### src/rtl/fp19_acc.sv
// ============================================================================
// fp19_acc : grouped accumulator for 19-bit float products (1/8/10). Rev 1.0
// ============================================================================
`default_nettype none

module fp19_acc #(
  parameter int CNT_W = 8
) (
  input  logic             clk,
  input  logic             rst_n,
  input  logic             in_valid,
  output logic             in_ready,
  input  logic [18:0]      in_data,
  input  logic             in_exc,
  input  logic             in_last,
  output logic             out_valid,
  input  logic             out_ready,
  output logic [18:0]      out_data,
  output logic             out_exc,
  output logic [CNT_W-1:0] out_count
);

  typedef enum logic [2:0] {
    S_IDLE  = 3'd0,
    S_ALIGN = 3'd1,
    S_ADD   = 3'd2,
    S_NORM  = 3'd3,
    S_ROUND = 3'd4,
    S_OUT   = 3'd5
  } state_t;

  state_t           state_q, state_d;
  logic [18:0]      acc_q, acc_d;
  logic [18:0]      term_q, term_d;
  logic             texc_q, texc_d;
  logic             last_q, last_d;
  logic             sticky_q, sticky_d;
  logic [CNT_W-1:0] cnt_q, cnt_d;
  logic [12:0]      big_q, big_d;
  logic [12:0]      small_q, small_d;
  logic             sign_q, sign_d;
  logic             sub_q, sub_d;
  logic [8:0]       exp_q, exp_d;
  logic [13:0]      sum_q, sum_d;
  logic             zero_q, zero_d;

  // Operand ordering and alignment: significands carry {sig[10:0], guard, sticky}.
  logic        acc_is_big;
  logic [18:0] big_op, small_op;
  logic [10:0] big_sig, small_sig;
  logic [7:0]  exp_diff;
  logic [22:0] shift_wide;
  logic [12:0] small_aligned;

  assign acc_is_big    = (acc_q[17:0] >= term_q[17:0]);
  assign big_op        = acc_is_big ? acc_q : term_q;
  assign small_op      = acc_is_big ? term_q : acc_q;
  assign big_sig       = {|big_op[17:10], big_op[9:0]};
  assign small_sig     = {|small_op[17:10], small_op[9:0]};
  assign exp_diff      = big_op[17:10] - small_op[17:10];
  assign shift_wide    = {small_sig, 12'd0} >> exp_diff;
  assign small_aligned = (exp_diff > 8'd12) ? {12'd0, |small_sig}
                                            : {shift_wide[22:11], |shift_wide[10:0]};

  // Round up only when both guard and sticky are set.
  logic [10:0] rnd_mant;
  logic [8:0]  rnd_exp;

  assign rnd_mant = {1'b0, sum_q[11:2]} + {10'd0, sum_q[1] & sum_q[0]};
  assign rnd_exp  = exp_q + {8'd0, rnd_mant[10]};

  assign in_ready  = (state_q == S_IDLE) && rst_n;
  assign out_valid = (state_q == S_OUT);
  assign out_data  = acc_q;
  assign out_exc   = sticky_q;
  assign out_count = cnt_q;

  always_comb begin
    state_d  = state_q;
    acc_d    = acc_q;
    term_d   = term_q;
    texc_d   = texc_q;
    last_d   = last_q;
    sticky_d = sticky_q;
    cnt_d    = cnt_q;
    big_d    = big_q;
    small_d  = small_q;
    sign_d   = sign_q;
    sub_d    = sub_q;
    exp_d    = exp_q;
    sum_d    = sum_q;
    zero_d   = zero_q;
    case (state_q)
      S_IDLE: begin
        if (in_valid) begin
          term_d  = in_data;
          texc_d  = in_exc | (&in_data[17:10]);
          last_d  = in_last;
          cnt_d   = (&cnt_q) ? cnt_q : cnt_q + CNT_W'(1);
          state_d = S_ALIGN;
          if (in_exc || (&in_data[17:10])) sticky_d = 1'b1;
        end
      end
      S_ALIGN: begin
        big_d   = {big_sig, 2'b00};
        small_d = small_aligned;
        sign_d  = big_op[18];
        sub_d   = big_op[18] ^ small_op[18];
        exp_d   = {1'b0, big_op[17:10]};
        state_d = S_ADD;
      end
      S_ADD: begin
        sum_d   = sub_q ? ({1'b0, big_q} - {1'b0, small_q})
                        : ({1'b0, big_q} + {1'b0, small_q});
        zero_d  = 1'b0;
        state_d = S_NORM;
      end
      S_NORM: begin
        if (sum_q == 14'd0) begin
          zero_d  = 1'b1;
          state_d = S_ROUND;
        end else if (sum_q[13]) begin
          sum_d   = {1'b0, sum_q[13:3], sum_q[2], sum_q[1] | sum_q[0]};
          exp_d   = exp_q + 9'd1;
          state_d = S_ROUND;
        end else if (sum_q[12]) begin
          state_d = S_ROUND;
        end else if (exp_q <= 9'd1) begin
          // Underflow flushes silently to +0.
          zero_d  = 1'b1;
          state_d = S_ROUND;
        end else begin
          sum_d = {sum_q[12:0], 1'b0};
          exp_d = exp_q - 9'd1;
        end
      end
      S_ROUND: begin
        if (!texc_q) begin
          if (zero_q) begin
            acc_d = 19'd0;
          end else if (rnd_exp >= 9'd255) begin
            acc_d    = {sign_q, 18'd0};
            sticky_d = 1'b1;
          end else begin
            acc_d = {sign_q, rnd_exp[7:0], rnd_mant[9:0]};
          end
        end
        state_d = last_q ? S_OUT : S_IDLE;
      end
      S_OUT: begin
        if (out_ready) begin
          acc_d    = 19'd0;
          sticky_d = 1'b0;
          cnt_d    = '0;
          state_d  = S_IDLE;
        end
      end
      default: state_d = S_IDLE;
    endcase
  end

  always_ff @(posedge clk) begin
    if (!rst_n) begin
      state_q  <= S_IDLE;
      acc_q    <= 19'd0;
      term_q   <= 19'd0;
      texc_q   <= 1'b0;
      last_q   <= 1'b0;
      sticky_q <= 1'b0;
      cnt_q    <= '0;
      big_q    <= 13'd0;
      small_q  <= 13'd0;
      sign_q   <= 1'b0;
      sub_q    <= 1'b0;
      exp_q    <= 9'd0;
      sum_q    <= 14'd0;
      zero_q   <= 1'b0;
    end else begin
      state_q  <= state_d;
      acc_q    <= acc_d;
      term_q   <= term_d;
      texc_q   <= texc_d;
      last_q   <= last_d;
      sticky_q <= sticky_d;
      cnt_q    <= cnt_d;
      big_q    <= big_d;
      small_q  <= small_d;
      sign_q   <= sign_d;
      sub_q    <= sub_d;
      exp_q    <= exp_d;
      sum_q    <= sum_d;
      zero_q   <= zero_d;
    end
  end

endmodule

`default_nettype wire
### config.mk
export PLATFORM = asap7
export DESIGN_NAME = fp19_acc
export DESIGN_NICKNAME = d
export VERILOG_FILES = /design/src/rtl/fp19_acc.sv
export SDC_FILE = /design/constraint.sdc
export NUM_CORES = 1
export LEC_CHECK = 0
export ABC_CLOCK_PERIOD_IN_PS = 1460
export BUFFER_PORTS_ARGS = -buffer_cell BUFx2_ASAP7_75t_R
export CORE_ASPECT_RATIO = 0.75
export CORE_UTILIZATION = 55
export CORNER = WC
export DETAILED_ROUTE_END_ITERATION = 10
export PLACE_DENSITY = 0.75
export SYNTH_ARGS = -nofsm -noshare
export SYNTH_HDL_FRONTEND = slang
export SYNTH_SLANG_ARGS = --single-unit
### constraint.sdc
# times in ps, capacitances in fF
create_clock -name clk -period 1460 [get_ports clk]
set_input_delay 219 -clock clk [delete_from_list [all_inputs] [get_ports clk]]
set_output_delay 219 -clock clk [all_outputs]
set_load 2 [all_outputs]
==> results.tsv, run 1 <==
stage	metric	value	unit
grt	busiest_layer	M2	
timing	setup_tns	0	ps
hold_path	hold_path_class	reg2reg	
setup_path	cp_cell_sequence	XNOR2x2 > AND2x2 > AND3x1 > AO221x2 > BUFx2 > OA21x2 > NOR3x1 > OR3x1 > OR3x1 > OA211x2 > OAI21x1 > AO32x1	
timing	final-setup-viol-count	0	
setup_path	cp.buffers_inverters	1	
routing	drtIter0Drc	258	
grt	grt_max_degree	53	
floorplanning	start_util	0.5571	
synth	ys_ff_latch	102	
power_and_ir_drop	combPwrFrac	0.460	
routing	wl_per_cell	2.334	um
cts	cts_sinks	102	
floorplanning	num_rows	48	
routing	drc	0	
setup_path	cp.required	1543	ps
timing	maxSlewViolCount	0	
timing	fin_worst_skew	11.39	ps
synth	synth_area	125.9	sq um
cts	cts_buffer_depth	2	
power_and_ir_drop	powerDensity	1875	mW/mm^2
floorplanning	core	226.0	sq um
cells_and_area	diodes	0	
setup_path	cp_common_cell	OR3x1	
synth	synthArstFlopShare	0	
cells_and_area	drive_gt1_frac	0.3827	
grt	grt_pass1_wl	4186	um
cts	insertion_delay	105	ps
timing	timing.final.ws_setup	509.3	ps
grt	globalRoutem2Util	0.2738	
cts	holdBufCountCts	0	
cts	cts_setup_buffers	0	
power_and_ir_drop	ir_drop	0.0007360	V
placed_design	place_ws	534.9	ps
run	cap_violations	0	
timing	rsz0062_at_grt	no	
cts	clock-root-buffer	BUFx4	
setup_path	slowest_stage	BUFx2	
cells_and_area	n_fill_cell	1254	
synth	yosys.area.top_type	DFFHQNx1	
floorplanning	io_pins	55	
placed_design	place.port_buffers	54	
floorplanning	dieArea	294.1	sq um
routing	wl	2651	um
setup_path	crit_arrival	1033	ps
synth	synth_nets	1123	
cts	ctsHtreeMaxLevel	3	
power_and_ir_drop	swShare	0.3883	
setup_path	startpoint_type	register	
power_and_ir_drop	total_power	0.0002368	W
setup_path	end_kind	register	
grt	m3_usage	0.2068	
timing	relSlewSlack	0.2139	
synth	ys_top_cells_by_area	DFFHQNx1 24%, BUFx2 7.1%, OA211x2 6.9%	
cts	clk_transition_reported_paths	55	ps
synth	netlist.area_leader.share	0.2362	
timing	worst_pin_slew	251.6	ps
synth	yosys_warnings	1	
timing	post-route-min-period	950.7	ps
grt	grt_pass1_vias	8274	
timing	fmax	1052	MHz
cts	cts-resized-gates	0	
timing	layout_worst_path_cycle_share	0.6511	
setup_path	path_max_fanout	41	
synth	synth_cell_types	41	
setup_path	critPathTopFamily	simple AND/OR/NAND/NOR gates	
cells_and_area	area_growth	0.2779	%
synth	synthFlopType	DFFHQNx1	
placed_design	place_hpwl	2029	um
grt	grt_overflow_total	0	
routing	antenna_left	0	
routing	first_pass_iters	4	
cells_and_area	nNetsFinal	1067	
cts	cts_tree	built	
routing	vias_per_cell	8.326	
power_and_ir_drop	pwr-share-clk	0.169	
synth	ys_seq_area_frac	0.2362	
power_and_ir_drop	seqPwrFrac	0.371	
setup_path	critPathKind	reg2reg	
grt	grtUsagem4	0.03289	
setup_path	cp_slowest_stage_delay	125	ps
routing	vias	9458	
synth	avgSynthCellArea	0.1154	sq um
floorplanning	die-width	19.47	um
grt	grt.total_usage	0.1095	
status	outcome	finished, final reports clean	
power_and_ir_drop	netSwitchingPower	0.00009196	W
placed_design	place.gp.congestion	0.5974	
power_and_ir_drop	power.internal	0.0001432	W
timing	hold_viol	0	
cts	cts_made_buffers	9	
synth	syn_inst	1091	
power_and_ir_drop	p_leak	1651	nW
floorplanning	die_h	15.10	um
## kinds of logic (layout without fill, tap and decap cells)
logic type,after synthesis,after routing,share of synthesized area
and+or+nand+nor,354,354,0.2551
AOI/OAI and AO/OA,326,326,0.2954
buffers and inverters,225,174,0.1107
DFF,102,102,0.2362
xor gates and xnor gates,48,48,0.06113
adders and majority gates,36,36,0.04157
## state kept, by name, summed over array words and instances (netlist names), 3 cells and up
signal,count
small_q,13
exp_q,9
out_count,8
state_q,3
term_q,19
sum_q,14
out_data,19
big_q,11
## layer usage
metal	part of all wire	routed length, um
M6	0	0
M2	0.40	1072
M3	0.46	1217
M5	0.017	44
M4	0.12	316
M7	0	0
## area by class of cell
class                   count  area [sq um]  share of cell area
clock buffers               9        0.9185            0.007274
clock inverters             7         1.720             0.01362
inverters                  93         4.097             0.03244
multi-input cells         764         82.26              0.6514
flip-flops and latches    102         29.74              0.2355
well taps                  96         2.799             0.02217
repair buffers             65         4.739             0.03752
## synthesized netlist by cell type (2+ instances only)
library cell,number
XNOR2x2,40
INVx2,2
DFFHQNx1,102
OR4x1,12
INVx1,91
NOR3x1,3
XOR2x2,8
AO32x1,13
AOI22x1,3
MAJx2,29
NOR2x1,39
OA211x2,75
BUFx2,123
FAx1,7
OA21x2,52
AO21x1,73
OAI22x1,23
AOI221x1,5
AND3x1,40
OR5x1,5
OR2x2,37
BUFx3,7
OA22x2,7
AND4x1,16
AND5x1,8
OR3x1,40
AOI211x1,4
AO221x1,3
AO22x1,13
OAI21x1,24
NAND2x1,90
AOI21x1,28
AND2x2,61
## final timing paths
check                           slack, ps  cells after the start          end          from
worst min-delay path                   77                      1  out_data[4]   out_data[4]
worst min register to register         77                      1  out_data[4]   out_data[4]
worst max register to register        509                     12   small_q[0]  out_data[10]
worst max-delay path                  509                     12   small_q[0]  out_data[10]
## cell usage in the layout, fill, tap and decap left out, types with 8 or more instances in the layout
cell and instances:
AND2x2 61, AND3x1 40, AND4x1 16, AND5x1 8, AO21x1 73, AO22x1 13
AO32x1 13, AOI21x1 28, BUFx2 65, BUFx4 9, DFFHQNx1 102, INVx1 91
MAJx2 29, NAND2x1 90, NOR2x1 39, OA211x2 75, OA21x2 52, OAI21x1 24
OAI22x1 23, OR2x2 37, OR3x1 40, OR4x1 12, XNOR2x2 40, XOR2x2 8
## power by group through the flow
stage	clock (W)	sequential (W)	combinational (W)
final	0.0000400	0.0000879	0.000109
after global routing	0.0000424	0.0000886	0.000114
after CTS	0.0000403	0.0000877	0.000108
after detailed placement	0	0.0000905	0.000108
after global placement	0	0.0000904	0.000107
after floorplan	0	0.0000839	0.000110
## stage by stage
stage / instance area (sq um) / util / hold slack, ps / std cells
after global placement: 123.6 / 0.5470 / 76.61 / 1120
after CTS: 126.3 / 0.5586 / 77.37 / 1136
final: 126.3 / 0.5586 / 77.33 / 1136
after floorplan: 125.9 / - / 74.29 / 1091
after global routing: 126.3 / 0.5586 / 81.29 / 1136
after detailed placement: 123.6 / 0.5470 / 77.73 / 1120
No activity file was read; power rests on OpenSTA's default activity.
==> inputs of run 2 (changes only) <==
--- a/config.mk
+++ b/config.mk
@@ -5,7 +5,7 @@
 export SDC_FILE = /design/constraint.sdc
 export NUM_CORES = 1
 export LEC_CHECK = 0
-export ABC_CLOCK_PERIOD_IN_PS = 1460
+export ABC_CLOCK_PERIOD_IN_PS = 920
 export BUFFER_PORTS_ARGS = -buffer_cell BUFx2_ASAP7_75t_R
 export CORE_ASPECT_RATIO = 0.75
 export CORE_UTILIZATION = 55
==> constraint.sdc (replaced) <==
# times in ps, capacitances in fF
create_clock -name clk -period 920 [get_ports clk]
set_input_delay 138 -clock clk [delete_from_list [all_inputs] [get_ports clk]]
set_output_delay 138 -clock clk [all_outputs]
set_load 2 [all_outputs]
==> run 2 against run 1 <==
Compared with the run above: final cell count rose by 2.9%; routed wire length rose by 5.1%; global-route usage rose by 0.44 points; via count rose by 4.7%; highest routed layer unchanged; flip-flop and latch count did not move; hold slack got worse by 6.5 ps; clock power rose by 100%; combinational power rose by 66%; total power rose by 68%; die area did not move; critical path depth rose by 8; design area rose by 2.5%.
==> results.tsv, run 2 (synthesis gave the netlist of run 1 again) <==
stage	metric	value	unit	change
status	outcome	finished, final reports clean		
setup_path	cp.required	1007	ps	-536 ps
floorplanning	num_rows	48		unchanged
routing	drc	0		unchanged
power_and_ir_drop	total_power	0.0003967	W	+68%
cts	clock-root-buffer	BUFx4		
setup_path	end_kind	register		
routing	antenna_left	0		unchanged
cells_and_area	diodes	0		unchanged
floorplanning	core	226.0	sq um	unchanged
power_and_ir_drop	powerDensity	3066	mW/mm^2	+64%
timing	fin_worst_skew	10.89	ps	-0.4960 ps
cells_and_area	final_common_cell	DFFHQNx1		
setup_path	path_max_fanout	4		-90%
grt	grt_max_degree	57		+7.5%
grt	grt_pass1_wl	4326	um	+3.3%
cts	insertion_delay	106	ps	about the same
power_and_ir_drop	ir_drop	0.001514	V	+110%
routing	vias	9898		+4.7%
timing	layout_worst_path_cycle_share	0.9559		+0.3048
grt	grt_overflow_total	0		unchanged
floorplanning	die-width	19.47	um	unchanged
timing	worst_pin_slew	241.5	ps	-10.03 ps
power_and_ir_drop	p_leak	1724	nW	+4.4%
routing	wl	2785	um	+5.1%
cells_and_area	fin_util	0.5724		+0.01374
floorplanning	die_h	15.10	um	unchanged
setup_path	crit_arrival	966	ps	-67 ps
cells_and_area	drive_gt1_frac	0.4017		+0.01899
setup_path	startpoint	small_q[1]		
cts	cts_tree	built		
floorplanning	dieArea	294.1	sq um	unchanged
timing	maxSlewViolCount	0		unchanged
timing	setup_tns	0	ps	unchanged
grt	grt.total_usage	0.1138		+0.004357
setup_path	startpoint_type	register		
cts	clk_transition_reported_paths	56	ps	about the same
setup_path	reg2reg_to	sum_q[12]		
placed_design	place_area	126.0	sq um	+1.9%
cells_and_area	area_growth	2.744	%	
setup_path	rr_startpoint	small_q[1]		
cts	cts_made_buffers	9		unchanged
hold_path	hold_path_class	in2reg		
routing	drtIter0Drc	319		+24%
cells_and_area	n_fill_cell	1184		-5.6%
placed_design	place.port_buffers	54		unchanged
timing	relSlewSlack	0.2452		+0.03135
cts	cts_sinks	102		unchanged
grt	grt_pass1_vias	8584		+3.7%
setup_path	ff2ff_setup_slack	41	ps	-469 ps
setup_path	r2r_cells	20		+8
timing	post-route-min-period	879.4	ps	-71.21 ps
setup_path	critPathKind	reg2reg		
setup_path	endpoint	sum_q[12]		
timing	final-setup-viol-count	0		unchanged
floorplanning	io_pins	55		unchanged
cells_and_area	nNetsFinal	1100		+3.1%
routing	first_pass_iters	4		unchanged
placed_design	place_hpwl	2092	um	+3.1%
floorplanning	start_util	0.5571		unchanged
hold_path	hold_depth	2		+1
timing	hold_viol	0		unchanged
cts	cts_buffer_depth	2		unchanged
cells_and_area	final_area	129.4	sq um	+2.5%
timing	rsz0062_at_grt	no		
placed_design	place.gp.congestion	0.6143		+2.8%
routing	wl_per_cell	2.382	um	+2.1%
cells_and_area	layout_common_cells	102 x DFFHQNx1, 94 x BUFx2, 91 x INVx1		
run	cap_violations	0		unchanged
timing	fmax	1137	MHz	+8.1%
cts	ctsHtreeMaxLevel	3		unchanged
routing	vias_per_cell	8.467		+1.7%
timing	whs	70.83	ps	-6.504 ps
run 2: how the worst min path moves through the flow:
stage | start | endpoint | slack [ps]
2_1_floorplan | out_data[4] | out_data[4] | 74
3_3_place_gp | out_data[4] | out_data[4] | 76
3_5_place_dp | out_data[4] | out_data[4] | 77
4_1_cts | in_data[18] | term_q[18] | 72
5_1_grt | in_data[18] | term_q[18] | 66
6_report | in_data[18] | term_q[18] | 71
run 2: metrics by stage:
stage	setup slack, ps	std cells
detailed placement	20.54	1151
floorplan	85.75	1091
finish	40.55	1169
global placement	30.56	1151
global route	12.10	1169
CTS	13.02	1167
run 2: routing by layer:
layer	GRT usage	wire, um
M4	0.03263	347
M3	0.2159	1286
M2	0.2856	1103
M5	0.01802	48
M6	0	0
M7	0	0
run 2: worst max-delay path: stages (launching register included):
cell      delay [ps]
DFFHQNx1         113
NAND2x1           41
FAx1              33
INVx1             27
FAx1              28
INVx1             28
FAx1              38
INVx1             32
FAx1              41
MAJx2             55
MAJx2             47
MAJx2             44
AO21x1            37
OA21x2            30
MAJx2             46
OA21x2            38
AO21x1            34
OA22x2            42
XNOR2x2           44
AO21x1            27
AND3x1            36
run 2: layout make-up:
type | count | area (sq um) | area share
clock inverter | 3 | 0.9623 | 0.007437
inverter | 93 | 4.097 | 0.03167
multi-input combinational | 764 | 82.26 | 0.6358
timing repair buffer | 98 | 7.319 | 0.05657
clock buffer | 13 | 2.202 | 0.01702
tap | 96 | 2.799 | 0.02164
sequential | 102 | 29.74 | 0.2299
run 2: where the power goes:
| part | internal (W) | switching (W) |
|---|---|---|
| registers | 0.000119 | 0.0000157 |
| logic | 0.0000907 | 0.0000891 |
| clock network | 0.0000403 | 0.0000402 |
run 2: timing repair:
action | 4_1_cts | 5_1_grt
setup buffers | 0 | 2
gates resized for setup | 0 | 1
setup endpoints to repair | 0 | 3
hold buffers | 0 | 0
==> inputs of run 3 (changes only) <==
--- a/config.mk
+++ b/config.mk
@@ -8,10 +8,11 @@
 export ABC_CLOCK_PERIOD_IN_PS = 920
 export BUFFER_PORTS_ARGS = -buffer_cell BUFx2_ASAP7_75t_R
 export CORE_ASPECT_RATIO = 0.75
-export CORE_UTILIZATION = 55
+export CORE_UTILIZATION = 49
 export CORNER = WC
+export CTS_BUF_LIST = BUFx8_ASAP7_75t_R
 export DETAILED_ROUTE_END_ITERATION = 10
-export PLACE_DENSITY = 0.75
+export PLACE_DENSITY = 0.68
 export SYNTH_ARGS = -nofsm -noshare
 export SYNTH_HDL_FRONTEND = slang
 export SYNTH_SLANG_ARGS = --single-unit
==> run 3 against run 2 <==
Compared with the run above: die area is 11% higher; design area fell by 0.21%; non-clock buffer count is 1 higher; routed wire length up 0.22%; flip-flop and latch count stayed put; clock power shrank 12%; clock skew is 2.9 ps lower; worst setup slack got worse by 14 ps; final cell count up 0.60%; combinational power about the same; total power down 2.4%; global-route usage down 0.81 points; critical path type unchanged; critical endpoint is now small_q[0]; highest routed layer unchanged.
==> results.tsv, run 3 (synthesis gave the netlist of run 1 again) <==
stage	metric	value	unit	change
status	outcome	finished, final reports clean		
cts	insertion_delay	85	ps	-22 ps
setup_path	r2r_cells	14		-30%
run	cap_violations	0		unchanged
timing	fmax	1119	MHz	-1.6%
setup_path	path_max_fanout	12		+8
floorplanning	num_rows	51		+6.3%
cts	clk_transition_reported_paths	33	ps	-23 ps
timing	rsz0062_at_grt	no		
cells_and_area	diodes	0		unchanged
setup_path	ff2ff_setup_slack	26	ps	-14 ps
timing	fin_worst_skew	7.943	ps	-2.948 ps
grt	grt_pass1_vias	8387		-2.3%
timing	relSlewSlack	0.2855		+0.04031
cts	ctsHtreeMaxLevel	3		unchanged
cells_and_area	final_common_cell	DFFHQNx1		
timing	worst_pin_slew	228.6	ps	-12.90 ps
setup_path	cp.required	983	ps	-24 ps
routing	drtIter0Drc	224		-30%
grt	grt_pass1_wl	4353	um	+0.62%
cts	holdBufCountCts	0		unchanged
power_and_ir_drop	p_leak	1715	nW	-0.52%
setup_path	startpoint_type	register		
grt	grt_overflow_total	0		unchanged
routing	first_pass_iters	6		+2
placed_design	place.port_buffers	54		unchanged
floorplanning	die-width	20.51	um	+5.3%
setup_path	critPathKind	reg2reg		
setup_path	crit_arrival	956	ps	-10 ps
cts	cts_buffer_depth	2		unchanged
setup_path	reg2reg_to	small_q[0]		
routing	vias	9601		-3.0%
timing	layout_worst_path_cycle_share	0.9714		+0.01548
floorplanning	core	254.3	sq um	+13%
routing	wl_per_cell	2.373	um	-0.38%
cts	cts_made_buffers	9		unchanged
grt	grt_max_degree	46		-19%
routing	antenna_left	0		unchanged
floorplanning	die_h	15.88	um	+5.2%
timing	maxSlewViolCount	0		unchanged
hold_path	hold_depth	1		-1
routing	vias_per_cell	8.164		-3.6%
grt	grt.total_usage	0.1057		-0.008123
placed_design	place_hpwl	2146	um	+2.6%
routing	wl	2791	um	+0.22%
routing	m3_wirelength	1246	um	-3.1%
timing	setup_tns	0	ps	unchanged
cells_and_area	nNetsFinal	1101		+0.091%
timing	timing.final.ws_setup	26.31	ps	-14.24 ps
cells_and_area	fin_util	0.5077		-0.06468
timing	hold_viol	0		unchanged
cells_and_area	drive_gt1_frac	0.4013		about the same
placed_design	place_ws	19.22	ps	-1.329 ps
cells_and_area	n_fill_cell	1365		+15%
timing	post-route-min-period	893.7	ps	+14.24 ps
routing	drt-m2-wl	1200	um	+8.8%
floorplanning	start_util	0.4952		-0.06190
power_and_ir_drop	ir_drop	0.0009621	V	-36%
floorplanning	dieArea	325.8	sq um	+11%
hold_path	whs_endpoint	out_data[4]		
cts	cts_sinks	102		unchanged
power_and_ir_drop	powerDensity	2998	mW/mm^2	-2.2%
routing	dr_wl_m4	289	um	-17%
timing	final-setup-viol-count	0		unchanged
cells_and_area	layout_common_cells	102 x DFFHQNx1, 96 x BUFx2, 92 x INVx1		
cells_and_area	area_growth	2.524	%	
routing	drc	0		unchanged
setup_path	end_kind	register		
placed_design	place.gp.congestion	0.6088		-0.90%
floorplanning	io_pins	55		unchanged
cts	clock-root-buffer	BUFx8		
hold_path	hold_path_class	reg2reg		
cts	cts_tree	built		
hold_path	hold_path_startpoint	out_data[4]		
setup_path	rr_startpoint	out_data[9]		
run 3: power breakdown:
part | leakage (nW) | switching (W) | total [W] | internal [W]
registers | 269 | 0.0000156 | 0.000136 | 0.000120
logic | 1400 | 0.0000886 | 0.000181 | 0.0000908
clock network | 41.5 | 0.0000407 | 0.0000707 | 0.0000300
run 3: worst max-delay path by stage:
stage | start | endpoint | slack (ps) | depth (start not counted)
global placement | out_data[12] | small_q[0] | 23 | 14
global route | out_data[12] | small_q[4] | 0.9 | 14
floorplan | term_q[12] | small_q[0] | 86 | 16
finish | out_data[9] | small_q[0] | 26 | 14
CTS | out_data[12] | small_q[0] | 16 | 14
detailed placement | out_data[12] | small_q[0] | 19 | 14
run 3: layout make-up:
type	instances	area [sq um]	share of cell area
Clock buffer	9	1.575	0.01220
Clock inverter	7	1.079	0.008357
Inverter	93	4.097	0.03173
Multi-Input combinational cell	764	82.26	0.6372
Sequential cell	102	29.74	0.2304
Tap cell	102	2.974	0.02304
Timing Repair Buffer	99	7.377	0.05714
run 3: metal layers:
| metal | vias up | global-route usage | part of all wire |
|---|---|---|---|
| M7 | - | 0 | 0 |
| M6 | 0 | 0 | 0 |
| M5 | 0 | 0.02025 | 0.019 |
| M4 | 58 | 0.02551 | 0.10 |
| M3 | 623 | 0.1903 | 0.45 |
| M2 | 5216 | 0.2798 | 0.43 |
| M1 | 3704 | - | - |
run 3: repair_timing:
action / in CTS / in global routing
setup endpoints to repair: 0 / 1
setup buffers: 0 / 0
gates resized for setup: 0 / 1
endpoints found under the hold margin: 0 / 0
run 3: worst max-delay path: stages, from the launching register on:
cell and delay, ps:
DFFHQNx1 115, XNOR2x2 55, AND4x1 48, OA211x2 41, AO221x1 51, AOI211x1 103, BUFx2 83, NAND2x1 29
AOI221x1 27, AO21x1 55, OR3x1 91, OR3x1 59, OA211x2 57, OAI21x1 13, AO32x1 39
run 3: through the flow:
| step | std cells | hold slack [ps] | power, W | instance area [sq um] |
|---|---|---|---|---|
| 6_report | 1176 | 79.00 | 0.0003871 | 129.1 |
| 2_1_floorplan | 1091 | 74.29 | 0.0003064 | 125.9 |
| 3_5_place_dp | 1160 | 78.38 | 0.0003181 | 126.4 |
| 5_1_grt | 1176 | 80.98 | 0.0003996 | 129.1 |
| 3_3_place_gp | 1160 | 75.95 | 0.0003175 | 126.4 |
| 4_1_cts | 1176 | 78.28 | 0.0003863 | 129.1 |
